### config.mk
export PLATFORM = asap7
export DESIGN_NAME = tx_channel_scheduler
export DESIGN_NICKNAME = d
export VERILOG_FILES = /design/src/rtl/tx_channel_scheduler.sv
export SDC_FILE = /design/constraint.sdc
export NUM_CORES = 1
export LEC_CHECK = 0
export ABC_AREA = 1
export BUFFER_PORTS_ARGS = -buffer_cell BUFx2_ASAP7_75t_R
export CAP_MARGIN = 25
export CORE_MARGIN = 1
export CORE_UTILIZATION = 35
export CORNER = BC
export CTS_CLUSTER_DIAMETER = 40
export DETAILED_ROUTE_END_ITERATION = 10
export PLACE_DENSITY = 0.54
export SYNTH_ARGS = -nofsm -noshare
export SYNTH_HDL_FRONTEND = slang
export SYNTH_SLANG_ARGS = --single-unit
### constraint.sdc
# times in ps, capacitances in fF
create_clock -name CLK -period 730 [get_ports CLK]
set_input_delay 36.5 -clock CLK [delete_from_list [all_inputs] [get_ports CLK]]
set_output_delay 36.5 -clock CLK [all_outputs]
set_load 5 [all_outputs]
### src/rtl/tx_channel_scheduler.sv
// Round-robin TX channel scheduler: grants one channel at a time and mirrors the host
// serial line onto that channel's open-drain enable. Optional hold limit: TXSCHED_HOLD_LIMIT_EN.
module tx_channel_scheduler #(
    parameter int NCH       = 22,
    parameter int IDLE_CYC  = 160,
    parameter int START_TO  = 4096,
    parameter int GUARD_CYC = 16,
    parameter int MAX_HOLD  = 65535
) (
    input  logic           CLK,
    input  logic           RST_N,
    input  logic           IN,
    input  logic [NCH-1:0] REQ,
    output logic [NCH-1:0] GRANT,
    output logic [NCH-1:0] OUT_EN,
    output logic           BUSY,
    output logic           ABORT,
    output logic           LED
);
    localparam int          IW         = (NCH > 1) ? $clog2(NCH) : 1;
    localparam logic [15:0] START_LAST = 16'(START_TO - 1);
    localparam logic [15:0] IDLE_LIM   = 16'(IDLE_CYC);
    localparam logic [15:0] GUARD_LAST = 16'(GUARD_CYC - 1);

    typedef enum logic [1:0] {IDLE, WAITSTART, ACTIVE, GUARD} state_t;

    state_t         state_q, state_d;
    logic [1:0]     rst_sync_q, rst_sync_d;
    logic           rst_ni;
    logic           in_meta_q, in_meta_d, ins_q, ins_d;
    logic [15:0]    cnt_q, cnt_d, cnt_inc;
    logic [IW-1:0]  rr_q, rr_d, gidx_q, gidx_d, win_idx;
    logic           win_found;
    logic [NCH-1:0] grant_q, grant_d, out_en_q, out_en_d;
    logic           busy_q, busy_d, led_q, led_d;
`ifdef TXSCHED_HOLD_LIMIT_EN
    localparam logic [15:0] HOLD_LAST = 16'(MAX_HOLD - 1);
    logic [15:0]    hold_q, hold_d;
    logic           abort_q, abort_d;
`endif

    // Reset asserts at once but releases on CLK, so the FSM never sees a runt release.
    assign rst_sync_d = {rst_sync_q[0], 1'b1};
    always_ff @(posedge CLK or negedge RST_N) begin
        if (!RST_N) rst_sync_q <= 2'b00;
        else        rst_sync_q <= rst_sync_d;
    end
    assign rst_ni = rst_sync_q[1];

    assign in_meta_d = IN;
    assign ins_d     = in_meta_q;
    assign cnt_inc   = (cnt_q == 16'hFFFF) ? cnt_q : cnt_q + 16'd1;

    always_comb begin
        win_found = 1'b0;
        win_idx   = '0;
        for (int i = 0; i < NCH; i++) begin
            if (!win_found && REQ[IW'((int'(rr_q) + i) % NCH)]) begin
                win_found = 1'b1;
                win_idx   = IW'((int'(rr_q) + i) % NCH);
            end
        end
    end

    always_comb begin
        state_d = state_q;
        cnt_d   = cnt_q;
        rr_d    = rr_q;
        gidx_d  = gidx_q;
        grant_d = grant_q;
`ifdef TXSCHED_HOLD_LIMIT_EN
        hold_d  = hold_q;
        abort_d = 1'b0;
`endif
        case (state_q)
            IDLE: begin
                if (win_found) begin
                    state_d          = WAITSTART;
                    gidx_d           = win_idx;
                    grant_d          = '0;
                    grant_d[win_idx] = 1'b1;
                    rr_d             = (int'(win_idx) == NCH - 1) ? '0 : win_idx + 1'b1;
                end
            end
            WAITSTART: begin
                // A start bit beats a simultaneous timeout or request drop.
                if (!ins_q)                                   state_d = ACTIVE;
                else if (!REQ[gidx_q] || cnt_q >= START_LAST) state_d = GUARD;
                else                                          cnt_d   = cnt_inc;
            end
            ACTIVE: begin
                cnt_d = ins_q ? cnt_inc : '0;
                if (ins_q && cnt_inc >= IDLE_LIM) state_d = GUARD;
`ifdef TXSCHED_HOLD_LIMIT_EN
                else if (hold_q >= HOLD_LAST) begin
                    state_d = GUARD;
                    abort_d = 1'b1;
                end
                hold_d = (hold_q == 16'hFFFF) ? hold_q : hold_q + 16'd1;
`endif
            end
            GUARD: begin
                if (cnt_q >= GUARD_LAST) state_d = IDLE;
                else                     cnt_d   = cnt_inc;
            end
            default: state_d = IDLE;
        endcase

        if (state_d != state_q) begin
            cnt_d = '0;
`ifdef TXSCHED_HOLD_LIMIT_EN
            hold_d = '0;
`endif
        end
        if (state_d != WAITSTART && state_d != ACTIVE) grant_d = '0;
        out_en_d = (state_d == ACTIVE && !ins_q) ? grant_d : '0;
        busy_d   = (state_d != IDLE);
        led_d    = (state_d != ACTIVE);
    end

    always_ff @(posedge CLK or negedge rst_ni) begin
        if (!rst_ni) begin
            state_q   <= IDLE;
            in_meta_q <= 1'b1;
            ins_q     <= 1'b1;
            cnt_q     <= '0;
            rr_q      <= '0;
            gidx_q    <= '0;
            grant_q   <= '0;
            out_en_q  <= '0;
            busy_q    <= 1'b0;
            led_q     <= 1'b1;
`ifdef TXSCHED_HOLD_LIMIT_EN
            hold_q    <= '0;
            abort_q   <= 1'b0;
`endif
        end else begin
            state_q   <= state_d;
            in_meta_q <= in_meta_d;
            ins_q     <= ins_d;
            cnt_q     <= cnt_d;
            rr_q      <= rr_d;
            gidx_q    <= gidx_d;
            grant_q   <= grant_d;
            out_en_q  <= out_en_d;
            busy_q    <= busy_d;
            led_q     <= led_d;
`ifdef TXSCHED_HOLD_LIMIT_EN
            hold_q    <= hold_d;
            abort_q   <= abort_d;
`endif
        end
    end

    assign GRANT  = grant_q;
    assign OUT_EN = out_en_q;
    assign BUSY   = busy_q;
    assign LED    = led_q;
`ifdef TXSCHED_HOLD_LIMIT_EN
    assign ABORT  = abort_q;
`else
    assign ABORT  = 1'b0;
`endif
endmodule

==> summary.md, run 1 <==
| Metric | Value |
|---|---|
| Status | finished, final reports clean |
| DR pass1 iterations | 4 |
| Yosys warns | 1 |
| Final period util | 0.947 |
| TritonCTS clock tree | done |
| R2r setup slk | ~39 ps |
| Prevailing post-synth register cell | DFFASRHQNx1 |
| Worst path required time | about 770 ps |
| Wirelength per Cell | approximately 2.5 µm |
| Worst r2r path cells | 26 |
| DIE AREA | approximately 550 µm² |
| Yosys top cell by area | DFFASRHQNx1 |
| MaxCap Viol Count | 0 |
| Gr ovfl total | 0 |
| Worst min path class | input pin to flip-flop |
| GR Util All Layers | 0.100 |
| Flops & latches, synth | 78 |
| Layout cell share with drive strength beyond 1 | 0.195 |
| Core area | about 460 µm² |
| Setup violators final | 0 |
| Most frequent cells after synthesis | 302 x INVx1, 232 x NAND2x1, 201 x AO21x1, 172 x NOR2x1, 101 x OA21x2 |
| Area Overhead vs Synth | 9.25% |
| Detail Route Antenna Nets | 0 |
| WL final | roughly 4700 µm |
| H-tree Lvls | 3 |
| Num CTS Buffers | 9 |
| Routability Congestion | ~0.65 |
| Largest net degree at the start of global routing | 45 |
| Synthesized instance count | approximately 1600 |
| Crit path capture | OUT_EN[21] |
| CTS sink cnt | just under 80 |
| Initial core utilization | 0.354 |
| Nets | 1724 |
| Final hold violation count | 0 |
| I/O pin count | 72 |
| Vias in the first global route | around 12000 |
| Core Util, Final | 0.387 |
| Final Skew | roughly 5.3 ps |
| Slowest stage cell, crit path | DFFASRHQNx1 |
| Antenna cells | 0 |
| CP Capture Type | flip-flop |
| First-pass GRT wire length | 7010 µm |
| Die W | about 24 µm |
| Most common cell on crit path | NAND3x2 |
| Fmax | between 1 and 1.5 GHz |
| Sequential area share after synthesis | 0.182 |
| Dpl cell area | 174 µm² |
| Via count | 13800 |
| Most numerous cell in the Yosys netlist | INVx1 |
| Die H | ~24 µm |
| Slowest stage delay, CP | ~80 ps |
| Reg2reg end | OUT_EN[21] |
| Mapped Area | between 150 and 200 µm² |
| Clk slew on worst S/H paths | approximately 15 ps |
| Final HPWL DP | slightly below 4000 µm |
| Setup TNS | 0 ps |
| I/O Buffers | 70 |
| Post-synth ARST share | 1.00 |
| Avg Inst Size Synth | 0.104 µm² |
| Critical path type | flip-flop to flip-flop |
| # rows | a little under 80 |
| Unrepaired setup endpoints after global routing | no |
| Top-area cell type share of the netlist area | 0.182 |
| Clock Latency Late Sink | approximately 46 ps |
| Launching point of the worst reg2reg path | rr_q[1] |
| Worst-Margin Slew | around 130 ps |
| Crit. Startpoint | rr_q[1] |
| Setup bufs post-CTS | 0 |
| Tmin final | between 600 and 700 ps |
| Synth unique cells | between 40 and 50 |
| Synth area leaders | DFFASRHQNx1 18%, NAND2x1 12%, AO21x1 11% |
| Root Driver | BUFx8 |
| Critical path fanouts, max | 29 |
| DR vias/cell | around 7.4 |
| DRC | 0 |
| Final Slew Violations | 0 |
| Rel. slew slack | 0.598 |
| Worst path arrival time | between 700 and 800 ps |
| Max clock buf depth | 2 |
| Fin area | between 150 and 200 µm² |
| DRT iter0 DRCs | between 200 and 250 |
| Crit path launch type | flip-flop |
worst min-delay path by stage:
stage	cells after the start	end	slack [ps]	from
global placement	1	rst_sync_q[0]	30	RST_N
global route	2	in_meta_q	1	IN
detailed placement	1	rst_sync_q[0]	30	RST_N
finish	2	in_meta_q	3	IN
floorplan	0	rst_sync_q[0]	20	RST_N
CTS	2	in_meta_q	0.8	IN
cells in the final DEF (no fill, tap or decap), types with 50 or more instances in the layout:
master       netlist  layout
INVx1            302     301
NAND2x1          232     232
AND3x1            50      50
AOI21x1           91      91
OA21x2           101     101
DFFASRHQNx1       78      78
NOR2x1           172     172
AO21x1           201     201
BUFx2             28      73
TIEHIx1            1      79
OAI21x1           82      82
kinds of logic (layout without fill, tap and decap cells):
kind of cell              Yosys count  count (layout)  share of synthesized area
and+or+nand+nor                   601             601                      0.371
other                               2              80                   0.000539
buffers and inverters             352             420                      0.107
xor gates and xnor gates           17              17                     0.0168
DFF                                78              78                      0.182
AOI/OAI and AO/OA                 508             508                      0.323
metrics by stage:
stage          cells  hold WS, ps  setup slack (ps)
3_3_place_gp    1843         30.1              56.1
3_5_place_dp    1843         30.2              48.9
4_1_cts         1862        0.780              42.6
6_report        1862         2.51              39.0
2_1_floorplan   1636         19.6               160
5_1_grt         1862         1.19              14.9
layout make-up:
class	instances	area, µm²
well taps	158	4.61
repair buffers	94	7.28
multi-input cells	1126	116
flip-flops and latches	78	29.6
clock buffers	9	1.57
clock inverters	7	1.69
tie cells	80	3.50
fillers	2413	281
inverters	310	13.7
layer usage:
layer  track usage  wire (µm)  vias to the layer above
M1               -          -                     5217
M2           0.242       1880                     7685
M3           0.208       2340                      794
M4          0.0236        432                       68
M5          0.0115         60                        2
M6               0          0                        2
M7        0.000703          3                        -
repair_timing:
item,4_1_cts,5_1_grt
setup endpoints to repair,0,6
resized for setup,0,1
hold buffers,3,0
hold endpoints to repair,3,0
sequential cells by signal, indices dropped and copies added (netlist names):
register and flops:
rst_sync_q 2, gidx_q 5, LED 1, in_meta_q 1
cnt_q 16, rr_q 5, state_q 2, OUT_EN 22
GRANT 22, BUSY 1, ins_q 1
worst max-delay path, delay by kind of cell, from the launching register on:
family          cells  cell delay [ps]
buf+inv             5              101
simple gates       15              344
flops               1               82
compound gates      6              114
Power of run 1 is left out: the tool's default activity adds up to more than one toggle a clock period on the data nets, which glitch-free logic cannot reach.
==> run 2: changes to the inputs <==
CORE_UTILIZATION = 40   (was 35)
PLACE_DENSITY = 0.59   (was 0.54)
==> summary.md, run 2 (synthesis gave the netlist of run 1 again) <==
| Metric | Value |
|---|---|
| I/O Buffers | 70 (unchanged) |
| Final-layout fill cell count | 2219 (-8.0%) |
| Setup TNS | 0 ps (unchanged) |
| DR vias/cell | 7.34 (-0.75%) |
| Clock Latency Late Sink | 50 ps (+4 ps) |
| First-pass GRT wire length | 6740 µm (-3.9%) |
| Die W | 22.2 µm (-5.9%) |
| WL final | 4500 µm (-4.7%) |
| Status | finished, final reports clean |
| Initial core utilization | 0.405 (+0.0504) |
| Vias in the first global route | 12000 (-0.45%) |
| Root Driver | BUFx4 |
| Storage cell area | 29.6 µm² (unchanged) |
| Largest net degree at the start of global routing | 49 (+8.9%) |
| TritonCTS clock tree | done |
| DRC | 0 (unchanged) |
| Worst min path class | input pin to flip-flop |
| Final HPWL DP | 3700 µm (-4.9%) |
| Setup bufs post-CTS | 0 (unchanged) |
| Slowest stage delay, CP | 71 ps (-11 ps) |
| I/O pin count | 72 (unchanged) |
| DR pass1 iterations | 4 (unchanged) |
| Worst path required time | 774 ps (+9 ps) |
| Dpl cells | 1827 (-0.87%) |
| PnR worst setup slack | 36.1 ps (-2.90 ps) |
| Rel. slew slack | 0.530 (-0.0674) |
| Routability Congestion | 0.645 (-1.2%) |
| Crit path launch type | flip-flop |
| Commonest non-fill, non-tap cell in the layout | INVx1 |
| Most common cell on crit path | NAND3x2 |
| Slowest stage cell, crit path | DFFASRHQNx1 |
| CTS sink cnt | 78 (unchanged) |
| Final period util | 0.951 (+0.00398) |
| Core area | 401 µm² (-12%) |
| Dpl ws | 52.0 ps (+3.03 ps) |
| CTS resizes | 0 (unchanged) |
| Num CTS Buffers | 9 (unchanged) |
| Critical path type | flip-flop to flip-flop |
| Area of the multi-input gates | 115 µm² (-0.11%) |
| Crit. Startpoint | rr_q[0] |
| H-tree Lvls | 3 (unchanged) |
| Top delay family on crit path | simple AND/OR/NAND/NOR gates |
| Setup violators final | 0 (unchanged) |
| Final hold violation count | 0 (unchanged) |
| Critical path fanouts, max | 44 (+52%) |
| Max clock buf depth | 2 (unchanged) |
| Clk slew on worst S/H paths | 20 ps (+5 ps) |
| Die H | 22.2 µm (-5.9%) |
| DIE AREA | 491 µm² (-11%) |
| Unrepaired setup endpoints after global routing | no |
| Hold_sp | IN |
| Final Skew | 4.19 ps (-1.10 ps) |
| Via count | 13600 (-1.5%) |
| Fmax | 1.44 GHz (-0.42%) |
| Tmin final | 694 ps (+2.90 ps) |
| Fin cells | 1848 (-0.75%) |
| GR Util All Layers | 0.111 (+0.0106) |
| Most frequent cells in the layout | 301 x INVx1, 232 x NAND2x1, 201 x AO21x1, 172 x NOR2x1, 101 x OA21x2 |
| CTS Hold Bufs | 5 (+2) |
| Launching point of the worst reg2reg path | rr_q[0] |
| DRT iter0 DRCs | 270 (+18%) |
| Area Overhead vs Synth | 7.98% |
| CP Capture Type | flip-flop |
| Final Slew Violations | 0 (unchanged) |
| WP buf/inv | 4 (-1) |
| # rows | 74 (-6.3%) |
| Gr ovfl total | 0 (unchanged) |
| Detail Route Antenna Nets | 0 (unchanged) |
| Wirelength per Cell | 2.43 µm (-4.0%) |
| MaxCap Viol Count | 0 (unchanged) |
| Layout cell share with drive strength beyond 1 | 0.193 (-0.00248) |
| Nets | 1720 (-0.23%) |
| Antenna cells | 0 (unchanged) |
| Worst path arrival time | 738 ps (+12 ps) |
| Worst-Margin Slew | 150 ps (+21.6 ps) |
==> run 2: cell count changes in the layout (fill, tap and decap cells not counted), moves of 2 or more <==
cell | before | now
CKINVDCx6p67 | 4 | 0
BUFx2 | 73 | 75
BUFx3 | 19 | 13
BUFx8 | 9 | 1
BUFx4 | 0 | 9
==> run 2: path summary, 6_finish.rpt <==
kind | cells past startpoint | slack [ps] | endpoint
max reg2reg | 25 | 36 | OUT_EN[15]
max in group asynchronous | 2 | 548 | LED
max | 25 | 36 | OUT_EN[15]
min reg2reg | 1 | 31 | rst_sync_q[1]
min | 3 | 8 | in_meta_q
min in group asynchronous | 4 | 11 | rst_sync_q[0]
==> run 2: metrics by stage <==
step,hold WS [ps],utilization,instance area (µm²)
6_report,8.31,0.437,175
3_5_place_dp,30.1,0.431,173
5_1_grt,4.72,0.437,175
4_1_cts,5.67,0.437,175
2_1_floorplan,19.6,-,166
3_3_place_gp,30.1,0.431,173
==> run 2: cell type report <==
cell class	instances	area share
multi-input combinational	1126	0.658
sequential	78	0.169
inverter	310	0.0781
timing repair buffer	90	0.0393
tap	148	0.0246
tie	80	0.0199
clock buffer	11	0.00756
clock inverter	5	0.00382
==> run 2: per-layer routing <==
metal	track usage	vias up	wire, µm
M6	0	0	0
M7	0	-	0
M2	0.265	7431	1720
M4	0.0283	72	460
M5	0.0148	0	68
M1	-	5208	-
M3	0.231	851	2250
==> run 2: worst reg2reg max path: cells and delay by family, from the launching register on <==
kind | cells | stage delay (ps)
AO/OA/AOI/OAI | 5 | 132
AND/OR/NAND/NOR | 16 | 387
buffers and inverters | 4 | 98
flip-flops | 1 | 71
Power of run 2 is left out for the same reason.
